## config.mk

```make
export PLATFORM = ihp-sg13g2
export DESIGN_NAME = tdm_rx_frame
export DESIGN_NICKNAME = d
export VERILOG_FILES = /design/src/rtl/tdm_pkg.sv /design/src/rtl/tdm_sync_edge.sv /design/src/rtl/tdm_rx_frame.sv
export SDC_FILE = /design/constraint.sdc
export NUM_CORES = 1
export LEC_CHECK = 0
export ABC_CLOCK_PERIOD_IN_PS = 1800
export BUFFER_PORTS_ARGS = -buffer_cell sg13g2_buf_2
export CAP_MARGIN = 20
export CORE_MARGIN = 20
export CORE_UTILIZATION = 24
export DETAILED_ROUTE_END_ITERATION = 8
export SYNTH_ARGS = -nofsm -noshare
export SYNTH_HDL_FRONTEND = slang
export SYNTH_SLANG_ARGS = --single-unit
```

## constraint.sdc

```tcl
create_clock -name clk_in -period 1.8 [get_ports clk_in]
set_input_delay 0 -clock clk_in [delete_from_list [all_inputs] [get_ports clk_in]]
set_output_delay 0 -clock clk_in [all_outputs]
set_load 0.05 [all_outputs]
```

## src/rtl/tdm_pkg.sv

```systemverilog
// tdm_pkg: shared state type, frame-counter width and counter-width helper for the TDM receiver
package tdm_pkg;
    typedef enum logic [1:0] {IDLE, ALIGN, ACTIVE, WAIT} tdm_rx_state_t;
    localparam int TDM_FRAME_CNT_W = 16;
    function automatic int tdm_cnt_w(input int n);
        return (n > 1) ? $clog2(n) : 1;
    endfunction
endpackage

```

## src/rtl/tdm_sync_edge.sv

```systemverilog
// tdm_sync_edge: 2-flop synchroniser with rising-edge detect on the synchronised level
//   clk   - system clock
//   rst_n - synchronous active-low reset
//   d     - asynchronous input
//   rise  - high for one cycle when the synchronised level goes 0 -> 1
module tdm_sync_edge (
    input  logic clk,
    input  logic rst_n,
    input  logic d,
    output logic rise
);
    logic [2:0] sr;
    always_ff @(posedge clk) begin
        sr <= !rst_n ? 3'b000 : {sr[1:0], d};
    end
    assign rise = sr[1] & ~sr[2];
endmodule

```

## src/rtl/tdm_rx_frame.sv

```systemverilog
// tdm_rx_frame: oversampled TDM microphone-array receiver delivering one frame-aligned sample set per frame
//   clk_in          - system clock, at least 4x sck
//   rst_n_in        - synchronous active-low reset
//   sck_in, ws_in, sd_in - asynchronous TDM serial clock, frame sync and data
//   audio_out       - last complete frame, slot-indexed signed samples
//   audio_valid_out - one-cycle pulse when audio_out updates
//   frame_err_out   - one-cycle pulse on a short frame (only when TDM_RX_ERR_EN is defined)
//   frame_count_out - completed frames, wrapping
module tdm_rx_frame
    import tdm_pkg::*;
#(
    parameter int BIT_WIDTH  = 24,
    parameter int SLOT_WIDTH = 32,
    parameter int SLOTS      = 8,
    parameter int WS_DELAY   = 1
) (
    input  logic                              clk_in,
    input  logic                              rst_n_in,
    input  logic                              sck_in,
    input  logic                              ws_in,
    input  logic                              sd_in,
    output logic signed [BIT_WIDTH-1:0]       audio_out [SLOTS],
    output logic                              audio_valid_out,
    output logic                              frame_err_out,
    output logic [TDM_FRAME_CNT_W-1:0]        frame_count_out
);
`ifdef TDM_RX_ERR_EN
    localparam bit ERR_EN = 1'b1;
`else
    localparam bit ERR_EN = 1'b0;
`endif
    localparam int BC_W = tdm_cnt_w(SLOT_WIDTH);
    localparam int SC_W = tdm_cnt_w(SLOTS);
    localparam int AC_W = tdm_cnt_w(WS_DELAY);
    localparam logic [BC_W-1:0] BIT_LAST   = BC_W'(BIT_WIDTH - 1);
    localparam logic [BC_W-1:0] SLOT_END   = BC_W'(SLOT_WIDTH - 1);
    localparam logic [SC_W-1:0] SLOT_LAST  = SC_W'(SLOTS - 1);
    localparam logic [AC_W-1:0] ALIGN_LAST = AC_W'((WS_DELAY > 0) ? WS_DELAY - 1 : 0);
    localparam tdm_rx_state_t START_STATE = (WS_DELAY == 0) ? ACTIVE : ALIGN;

    tdm_rx_state_t        state;
    logic                 sck_rise;
    logic [1:0]           ws_sync;
    logic [1:0]           sd_sync;
    logic                 ws_prev;
    logic [AC_W-1:0]      align_cnt;
    logic [BC_W-1:0]      bit_cnt;
    logic [SC_W-1:0]      slot_cnt;
    logic [BIT_WIDTH-1:0] shift;
    logic [BIT_WIDTH-1:0] staging [SLOTS];
    logic                 frame_start;
    logic                 short_frame;
    logic                 cap;
    logic                 last_bit;
    logic                 frame_done;
    logic [BC_W-1:0]      cap_bit;
    logic [SC_W-1:0]      cap_slot;
    logic [BIT_WIDTH-1:0] shift_nxt;

    tdm_sync_edge u_sck (
        .clk   (clk_in),
        .rst_n (rst_n_in),
        .d     (sck_in),
        .rise  (sck_rise)
    );

    // A frame start always restarts capture; the edge that carries a bit is either the
    // frame-start edge itself (zero delay), the last alignment edge, or any active edge.
    // Bit/slot positions are forced to zero for the first captured bit of a frame.
    always_comb begin
        frame_start = sck_rise && ws_sync[1] && !ws_prev;
        short_frame = frame_start && (state == ALIGN || state == ACTIVE);
        cap = sck_rise && (frame_start ? (WS_DELAY == 0)
                                       : (state == ACTIVE || (state == ALIGN && align_cnt == ALIGN_LAST)));
        cap_bit = (state == ACTIVE && !frame_start) ? bit_cnt : '0;
        cap_slot = (state == ACTIVE && !frame_start) ? slot_cnt : '0;
        shift_nxt = BIT_WIDTH'({shift, sd_sync[1]});
        last_bit = cap_bit == BIT_LAST;
        frame_done = cap && last_bit && cap_slot == SLOT_LAST;
    end

    always_ff @(posedge clk_in) begin
        if (!rst_n_in) begin
            ws_sync         <= '0;
            sd_sync         <= '0;
            ws_prev         <= 1'b0;
            state           <= IDLE;
            align_cnt       <= '0;
            bit_cnt         <= '0;
            slot_cnt        <= '0;
            shift           <= '0;
            staging         <= '{default: '0};
            audio_out       <= '{default: '0};
            audio_valid_out <= 1'b0;
            frame_err_out   <= 1'b0;
            frame_count_out <= '0;
        end else begin
            ws_sync         <= {ws_sync[0], ws_in};
            sd_sync         <= {sd_sync[0], sd_in};
            audio_valid_out <= 1'b0;
            frame_err_out   <= ERR_EN && short_frame;
            if (sck_rise) ws_prev <= ws_sync[1];
            // a short frame's partial slots must never leak into a later frame
            if (short_frame) staging <= '{default: '0};
            if (frame_start) begin
                state     <= START_STATE;
                align_cnt <= '0;
            end else if (sck_rise && state == ALIGN) begin
                if (align_cnt == ALIGN_LAST) state <= ACTIVE;
                else align_cnt <= align_cnt + AC_W'(1);
            end
            if (cap) begin
                if (cap_bit <= BIT_LAST) shift <= shift_nxt;
                if (last_bit) staging[cap_slot] <= shift_nxt;
                // the final slot goes straight from the shifter so the frame publishes on its LSB edge
                if (frame_done) begin
                    for (int i = 0; i < SLOTS - 1; i++) audio_out[i] <= staging[i];
                    audio_out[SLOTS-1] <= shift_nxt;
                    audio_valid_out    <= 1'b1;
                    frame_count_out    <= frame_count_out + TDM_FRAME_CNT_W'(1);
                    state              <= WAIT;
                end
                bit_cnt  <= (cap_bit == SLOT_END) ? '0 : cap_bit + BC_W'(1);
                slot_cnt <= (cap_bit == SLOT_END) ? cap_slot + SC_W'(1) : cap_slot;
            end
        end
    end
endmodule
```

After elaboration in Yosys (flattened, before gate mapping)
Cells that the tools add are included.
- reduce and logical (&&, ||, !) cells: 18
- order comparisons: 3
- shift operators: 0
- divide/modulo/power cells: 0
- equal/unequal tests: 5
- mux-type cells: 19
- $add $sub $neg: 4
- multipliers: 0
- bitwise logic cells: 5
- operators by type and width (kind ; count):
    192-bit two-way mux ; 4
    192-bit bitwise mux ; 1
    24-bit demux with 3-bit select ; 1
    24-bit two-way mux ; 1
    16-bit by 1-bit adder with 16-bit output (second input constant) ; 1
    5-bit == test (second input constant) ; 2
    1-bit logical AND ; 10
    2-bit two-way mux ; 5
    5-bit two-way mux ; 2
    3-bit two-way mux ; 2
    2-bit AND reduction ; 3
    5-bit by 1-bit adder with 5-bit output (second input constant) ; 1
    5-bit less-or-equal comparator (second input constant) ; 1
    4-bit greater-or-equal comparator (second input constant) ; 1
    4-bit by 1-bit less-than comparator with 1-bit output (second input constant) ; 1
    3-bit inverter with 4-bit output ; 1
    3-bit by 1-bit adder with 3-bit output (second input constant) ; 1
    3-bit == test (second input constant) ; 1
    1-bit two-way mux ; 3
    1-bit inverter ; 3
    2-bit by 1-bit == test with 1-bit output (second input constant) ; 1
    2-bit == test (second input constant) ; 1
    1-bit logical NOT ; 2
    1-bit logical OR ; 2
    other kinds (3) ; 3
- input bits: 5
- register bits: 443
- memory bits (read-only): 0
- latch bits: 0
- bits in writable memories: 0
- word-level logic and storage cells: 81
- output and inout port bits: 210
- memories kept: 0

Logic depth before layout (Yosys ltp)
Gate-level depths: netlist (run 1).
- depth in word-level cells: 15
- depth in mapped cells: 10
- mapped depth without buffers: 5

Cells and area by module
Synthesis (run 1) repeated with hierarchy kept, for this count alone.
- cells, all modules: 1790
- area total of the unflattened synthesis: 32958.5 µm²
- modules (own cells, without submodules) (module ; area each (µm²) ; times used ; cells each ; sequential area each (µm²)):
    tdm_rx_frame ; 32764.3 ; 1 ; 1782 ; 20330.4
    tdm_sync_edge ; 194.1 ; 1 ; 8 ; 147.0

Worst setup path after synthesis (run 1)
No wires, ideal clock.
- path kind: reg2reg
- start: register frame_count_out[0]
- end: register frame_count_out[7]
- data arrival time: 1.160 ns
- cell stages (with the launch flop): 8
- period minus slack after synthesis: 1.283 ns
- buffers on the path: 2
- library setup time: 0.124 ns
- slack: 0.517 ns
- cell sequence: dfrbpq_1 -> and3_1 -> buf_1 -> nand3_1 -> buf_1 -> nor4_1 -> xnor2_1 -> nor2_1
- cells in the longest elaborated chain, start to end: 1
- RTL lines (what ; line ; RTL):
    start, declared ; tdm_rx_frame.sv:25 ; output logic [TDM_FRAME_CNT_W-1:0] frame_count_out
    start signal, assigned ; tdm_rx_frame.sv:120 ; frame_count_out <= frame_count_out + TDM_FRAME_CNT_W'(1);
    16-bit by 1-bit adder with 16-bit output ; tdm_rx_frame.sv:120 ;
No other way between the ends.
A chain may end at the register's enable or synchronous reset.

Final worst setup path (run 1)
- start: register u_sck.sr[1]
- end: register staging[42] in the netlist's numbering
- cells in the longest elaborated chain, start to end: 14
- RTL lines (what ; line ; RTL):
    start, declared ; tdm_sync_edge.sv:12 ; logic [2:0] sr;
    start signal, assigned ; tdm_sync_edge.sv:14 ; sr <= !rst_n ? 3'b000 : {sr[1:0], d};
    1-bit AND * ; tdm_sync_edge.sv:16 ; assign rise = sr[1] & ~sr[2];
    1-bit logical AND (2 in a row) ; tdm_rx_frame.sv:71 ; frame_start = sck_rise && ws_sync[1] && !ws_prev;
    1-bit logical NOT ; tdm_rx_frame.sv:75, tdm_rx_frame.sv:76 ;
    1-bit logical AND ; tdm_rx_frame.sv:75, tdm_rx_frame.sv:76 ;
    3-bit two-way mux ; tdm_rx_frame.sv:76 ; cap_slot = (state == ACTIVE && !frame_start) ? slot_cnt : '0;
    3-bit inverter with 4-bit output (not written as such) ; tdm_rx_frame.sv:114 ; if (last_bit) staging[cap_slot] <= shift_nxt;
    4-bit greater-or-equal comparator (not written as such) / 4-bit by 1-bit less-than comparator with 1-bit output (equally long branches) ; tdm_rx_frame.sv:114 ;
    1-bit logical AND (not written as such) ; tdm_rx_frame.sv:114 ;
    24-bit two-way mux (not written as such) ; tdm_rx_frame.sv:114 ;
    24-bit demux with 3-bit select ; tdm_rx_frame.sv:114 ;
    192-bit bitwise mux ; tdm_rx_frame.sv:114 ;
    192-bit two-way mux ; tdm_rx_frame.sv:114 ;
    192-bit two-way mux * ; tdm_rx_frame.sv:112 ; if (cap) begin
    end signal, assigned by index ; tdm_rx_frame.sv:114 ;
    end, declared ; tdm_rx_frame.sv:50 ; logic [BIT_WIDTH-1:0] staging [SLOTS];
Every way passes the cells marked *; elsewhere a longest branch is shown, timed or not. The select of a mux whose other input is x is not followed.

==> results.py, run 1 <==
metrics = {
    "timing": {
        "rsz0062_at_grt": "false",
        "fanout_violations": 0,
        "period_share": 0.869,
        "fin_ws_ns": 0.235,
        "finalCriticalPeriod_ns": 1.57,
        "tns_ns": 0,
        "tightest_slew_ns": 0.403,
        "final_max_slew_viol_count": 0,
        "fmax_ghz": 0.639,
        "fin_hold_ws_ns": 0.0903,
        "fin_skew_ns": 0.00991,
        "finalSetupViolCount": 0,
        "max-slew-margin-rel": 0.839,
        "hold_viol_final": 0,
    },
    "clocking": {
        "tritoncts": "built",
        "clock_path_buffers": 3,
        "ctsResizeCount": 0,
        "cts-root-buf": "buf_16",
        "worstSkewPairLatency_ns": 0.30,
        "cts_setup_buffers": 0,
        "clkSinkCount": 418,
        "cts_buffers": 62,
        "htree_levels": 3,
        "clk_pin_slew_worst_paths_ns": 0.03,
    },
    "place": {
        "placed_cell_area_sq_um": 39000,
        "port_buffers": 213,
        "dpl.hpwl_mm": 61.8,
        "gp_congestion": 0.516,
        "place_ws_ns": 0.221,
    },
    "detailed_routing": {
        "wl_metal3_mm": 36.6,
        "first_iter_violations": 585,
        "post-route-drc-count": 0,
        "wl_metal4_um": 916,
        "wl_metal2_mm": 41.2,
        "ant_nets": 0,
        "routedWlPerCell_um": 31.2,
        "drt_pass1_iterations": 4,
        "wl_mm": 78.7,
        "viasPerCell": 5.40,
        "vias": 13600,
    },
    "global_route": {
        "grtUsageTotal": 0.0578,
        "grt_pass1_wl_mm": 113,
        "grt_pass1_vias": 14300,
        "grt_remaining_overflow": 0,
        "grt_antenna_before_repair": 0,
        "grt_max_degree": 9,
    },
    "power_and_ir_drop": {
        "p_clk_frac": 0.388,
        "p_sw_mw": 3.07,
        "leakage_nw": 6410,
        "combPwrFrac": 0.013,
        "power.internal_mw": 18.0,
        "switching_share": 0.146,
        "p_seq_frac": 0.599,
        "power_density_nw_per_um2": 500,
        "peakVddDrop_uv": 26200,
    },
    "synthesis": {
        "syn_area_per_cell_sq_um": 20.0,
        "synth_cell_type_count": 35,
        "yosysSeqAreaShare": 0.598,
        "syn_area_sq_um": 34200,
        "synth-seq-cells": 418,
        "synth_warnings": 1,
        "synthCells": 1715,
    },
    "floorplanning": {
        "fp.dieW_um": 418,
        "coreArea_sq_um": 141000,
        "io_pins": 215,
        "die_h_um": 418,
        "taps": 0,
        "row_count": 99,
        "start_util": 0.242,
        "dieArea_sq_um": 174000,
    },
    "setup_path": {
        "crit_type": "flop to flop",
        "max_stage_delay_ns": 0.24,
        "crit_path_cell_trace": "nand2b_1 > nor2_1 > a21oi_1 > buf_2 > buf_8 > buf_1 > nand3_1 > o21ai_1",
        "end_kind": "flop",
        "cp.arrival_ns": 1.73,
        "critPathLaunchType": "flop",
        "r2r_slack_ns": 0.23,
        "path_max_fanout": 8,
        "worst_path_max_delay_cell": "a21oi_1",
        "crit_required_ns": 1.96,
    },
    "layout": {
        "area_growth_pct": 22.9,
        "antenna_cells": 0,
        "drive_above_1_share": 0.250,
        "finalInstanceArea_sq_um": 42100,
        "n_fill_cell": 9290,
        "nets": 2522,
        "multi_input_area_sq_um": 11200,
        "regArea_sq_um": 20500,
    },
    "status": {
        "status": "completed",
    },
    "run": {
        "max-cap-violations": 0,
    },
    "hold_path": {
        "hp-class": "primary input to flop",
    },
}
==> per-stage QoR <==
step	instances	util	power [mW]
global route	2519	0.298	21.5
detailed placement	2449	0.276	13.0
floorplan	2132	-	12.9
finish	2519	0.298	21.0
global placement	2448	0.276	13.0
CTS	2519	0.298	21.1
==> cells in the final DEF, fill, tap and decap left out, types with 13 or more instances in the layout <==
cell,instances
nor2_1,25
dfrbpq_1,418
nand3_1,181
buf_16,67
xnor2_1,13
nand2_1,272
buf_2,242
a21oi_1,63
o21ai_1,175
nand2_2,150
buf_4,13
and2_1,34
buf_8,16
tiehi,418
buf_1,199
mux2_1,25
a21oi_2,138
==> final cells by class <==
cell class                 instances  area share
timing repair buffer             475       0.103
multi-input combinational       1130       0.265
sequential                       418       0.487
tie                              419      0.0723
inverter                          11     0.00142
clock buffer                      66      0.0712
==> repair_timing <==
| action | in CTS | in global routing |
|---|---|---|
| setup endpoints to repair | 0 | 0 |
| hold buffers | 4 | 0 |
| hold endpoints to repair | 3 | 0 |
==> cells in the mapped netlist (all sizes together) <==
cell | instances | area, sq um
and2 | 34 | 308
tielo | 1 | 7.26
tiehi | 1 | 7.26
nand3 | 181 | 1640
xor2 | 3 | 43.5
nand2b | 7 | 68.9
inv | 11 | 59.9
nor4 | 10 | 120
or3 | 3 | 38.1
nand3b | 2 | 25.4
nor2b | 3 | 30.8
a21oi | 201 | 2570
nand2 | 422 | 3610
or2 | 1 | 9.07
a221oi | 1 | 14.5
o21ai | 175 | 1590
and4 | 2 | 29.0
dfrbpq | 418 | 20500
nor2 | 25 | 181
xnor2 | 13 | 189
nor3 | 10 | 105
buf | 154 | 2500
and3 | 3 | 38.1
mux2 | 25 | 454
nand4 | 9 | 98.0
==> registers in the layout (all words and copies together) (netlist names) <==
register / flops
slot_cnt: 3
audio_out: 192
frame_count_out: 16
ws_prev: 1
state: 2
ws_sync: 2
u_sck.sr: 3
bit_cnt: 5
audio_valid_out: 1
staging: 168
shift: 23
sd_sync: 2
==> worst max-delay path, delay by kind of cell (launching register included) <==
| kind | cells | cell delay, ns |
|---|---|---|
| buf+inv | 3 | 0.47 |
| compound gates | 2 | 0.30 |
| simple gates | 3 | 0.49 |
| flops | 1 | 0.19 |
==> per-layer routing <==
| metal | track usage | share of wire | up-vias |
|---|---|---|---|
| Metal5 | 0 | 0 | - |
| Metal4 | 0.00121 | 0.012 | 0 |
| Metal3 | 0.0970 | 0.46 | 102 |
| Metal2 | 0.137 | 0.52 | 6177 |
| Metal1 | - | - | 7323 |
==> final timing paths <==
| kind | startpoint | to | cells past startpoint |
|---|---|---|---|
| worst max-delay path | u_sck.sr[1] | staging[42] | 8 |
| worst min-delay path | rst_n_in | shift[19] | 3 |
| worst max register to register | u_sck.sr[1] | staging[42] | 8 |
| worst min register to register | ws_sync[0] | ws_sync[1] | 1 |
==> cells by family (layout without fill, tap and decap cells) <==
kind of cell	count (synthesis)	after routing	share of synthesized area
and+or+nand+nor	712	712	0.184
DFF	418	418	0.598
xor gates and xnor gates	16	16	0.00679
other	2	419	0.000424
buffers and inverters	165	552	0.0749
AOI/OAI and AO/OA	377	377	0.122
muxes	25	25	0.0133
==> power groups by stage <==
stage	logic, mW	registers, mW	clock network (mW)
6_report	0.282	12.6	8.16
5_1_grt	0.324	12.6	8.58
4_1_cts	0.270	12.6	8.25
3_5_place_dp	0.264	12.7	0
3_3_place_gp	0.263	12.7	0
2_1_floorplan	0.204	12.7	0
No activity file was read; power rests on OpenSTA's default activity.
==> run 2, diff against run 1 <==
--- a/config.mk
+++ b/config.mk
@@ -11,6 +11,7 @@
 export CORE_MARGIN = 20
 export CORE_UTILIZATION = 24
 export DETAILED_ROUTE_END_ITERATION = 8
+export HOLD_SLACK_MARGIN = 0.1
 export SYNTH_ARGS = -nofsm -noshare
 export SYNTH_HDL_FRONTEND = slang
 export SYNTH_SLANG_ARGS = --single-unit
==> run 2 against run 1 <==
Effect of this change:
- register-to-register slack barely moved
- global-route usage about the same
- sequential power about the same
- clock power hardly changed
- critical path depth shrank 1
- largest power group unchanged
==> results.py, run 2 (synthesis results as in run 1) <==
metrics = {
    "detailed_routing": {
        "wl_metal3_mm": 36.5,
        "viasPerCell": 5.40,
        "routedWlPerCell_um": 31.2,
        "wl_mm": 78.6,
        "post-route-drc-count": 0,
        "drt_pass1_iterations": 4,
        "wl_metal4_mm": 1.25,
        "first_iter_violations": 590,
        "vias": 13600,
        "ant_nets": 0,
        "wl_metal2_mm": 40.9,
    },
    "layout": {
        "finalInstanceArea_sq_um": 42100,
        "top_register": "audio_out",
        "reg_top3": "audio_out x192, staging x168, shift x23",
        "nets": 2523,
        "final_util": 0.298,
        "drive_above_1_share": 0.250,
        "largest_reg_flops": 192,
        "layout_common_cells": "dfrbpq_1 (418), tiehi (418), nand2_1 (272), buf_2 (242), buf_1 (199)",
        "antenna_cells": 0,
        "area_growth_pct": 22.9,
        "fin_cells": 2520,
    },
    "setup_path": {
        "crit_end": "audio_out[83]",
        "crit_type": "flop to flop",
        "max_stage_delay_ns": 0.27,
        "reg2reg_to": "audio_out[83]",
        "cp.arrival_ns": 1.73,
        "rr_worst_depth": 7,
        "critPathBufInv": 2,
        "path_max_fanout": 8,
        "r2r_start": "state[0]",
        "crit_cells": 7,
        "crit_path_cell_trace": "nand2b_2 > nand3b_1 > nor3_2 > buf_4 > buf_1 > nand2_1 > a21oi_1",
        "crit_start": "state[0]",
        "end_kind": "flop",
        "worst_path_max_delay_cell": "nor3_2",
        "critPathLaunchType": "flop",
        "r2r_slack_ns": 0.23,
        "crit_required_ns": 1.96,
        "crit_family": "simple AND/OR/NAND/NOR gates",
    },
    "power_and_ir_drop": {
        "fin_total_pwr_mw": 21.0,
        "p_clk_frac": 0.388,
        "p_sw_mw": 3.07,
        "combPwrFrac": 0.013,
        "leakage_nw": 6410,
        "power.internal_mw": 18.0,
        "p_seq_frac": 0.599,
        "peakVddDrop_uv": 26200,
        "power_density_nw_per_um2": 500,
        "switching_share": 0.146,
    },
    "timing": {
        "finalSetupViolCount": 0,
        "fmax_ghz": 0.636,
        "period_share": 0.874,
        "tightest_slew_ns": 0.404,
        "final_max_slew_viol_count": 0,
        "fin_hold_ws_ns": 0.262,
        "fin_skew_ns": 0.0105,
        "fanout_violations": 0,
        "fin_ws_ns": 0.227,
        "hold_viol_final": 0,
        "max-slew-margin-rel": 0.839,
        "finalCriticalPeriod_ns": 1.57,
        "rsz0062_at_grt": "false",
        "tns_ns": 0,
    },
    "place": {
        "dp_cells": 2449,
        "port_buffers": 213,
        "placed_cell_area_sq_um": 39000,
        "place_ws_ns": 0.221,
        "dpl.hpwl_mm": 61.8,
        "gp_congestion": 0.516,
    },
    "clocking": {
        "ctsResizeCount": 0,
        "cts-root-buf": "buf_16",
        "worstSkewPairLatency_ns": 0.30,
        "cts_setup_buffers": 0,
        "cts_buffers": 62,
        "htree_levels": 3,
        "clock_path_buffers": 3,
        "tritoncts": "built",
        "clkSinkCount": 418,
        "cts_hold_buf": 5,
        "clk_pin_slew_worst_paths_ns": 0.02,
    },
    "floorplanning": {
        "dieArea_sq_um": 174000,
        "io_pins": 215,
        "taps": 0,
        "start_util": 0.242,
        "die_h_um": 418,
        "coreArea_sq_um": 141000,
        "fp.dieW_um": 418,
        "row_count": 99,
    },
    "global_route": {
        "grtUsageTotal": 0.0578,
        "grt_antenna_before_repair": 0,
        "grt_use_metal2": 0.137,
        "grt_max_degree": 9,
        "grt_pass1_vias": 14300,
        "grt_pass1_wl_mm": 113,
        "grt_remaining_overflow": 0,
        "grt-busiest-layer": "Metal2",
        "grt_use_metal3": 0.0970,
        "use_metal4": 0.00121,
    },
    "status": {
        "status": "completed",
    },
    "run": {
        "max-cap-violations": 0,
    },
    "hold_path": {
        "hp-class": "flop to flop",
        "whs_path_depth": 1,
    },
}
run 2: changes by cell type in the layout (fill, tap and decap cells not counted), sizes merged:
cell         previous run  this run
dlygate4sd3             4         5
run 2: cell type report:
class	count	area [sq um]
fillers	9288	99100
flip-flops and latches	418	20500
multi-input cells	1130	11200
repair buffers	476	4330
tie cells	419	3040
clock buffers	66	2990
inverters	11	59.9
run 2: worst min path at each step:
| stage | from | to | slack (ns) |
|---|---|---|---|
| after detailed placement | sd_in | sd_sync[0] | 0.17 |
| after floorplan | sd_in | sd_sync[0] | 0.09 |
| after CTS | ws_in | ws_sync[0] | 0.21 |
| after global routing | ws_in | ws_sync[0] | 0.21 |
| after global placement | sd_in | sd_sync[0] | 0.18 |
| final | ws_sync[0] | ws_sync[1] | 0.26 |
run 2: power by group through the flow:
stage / sequential, mW / clock [mW] / combinational, mW
after CTS: 12.6 / 8.25 / 0.271
final: 12.6 / 8.16 / 0.283
after floorplan: 12.7 / 0 / 0.204
after global placement: 12.7 / 0 / 0.263
after global routing: 12.6 / 8.58 / 0.325
after detailed placement: 12.7 / 0 / 0.264
run 2: per-layer routing:
metal   part of all wire  vias to the layer above
Metal1                 -                     7330
Metal2              0.52                     6138
Metal3              0.46                      137
Metal4             0.016                        0
Metal5                 0                        -
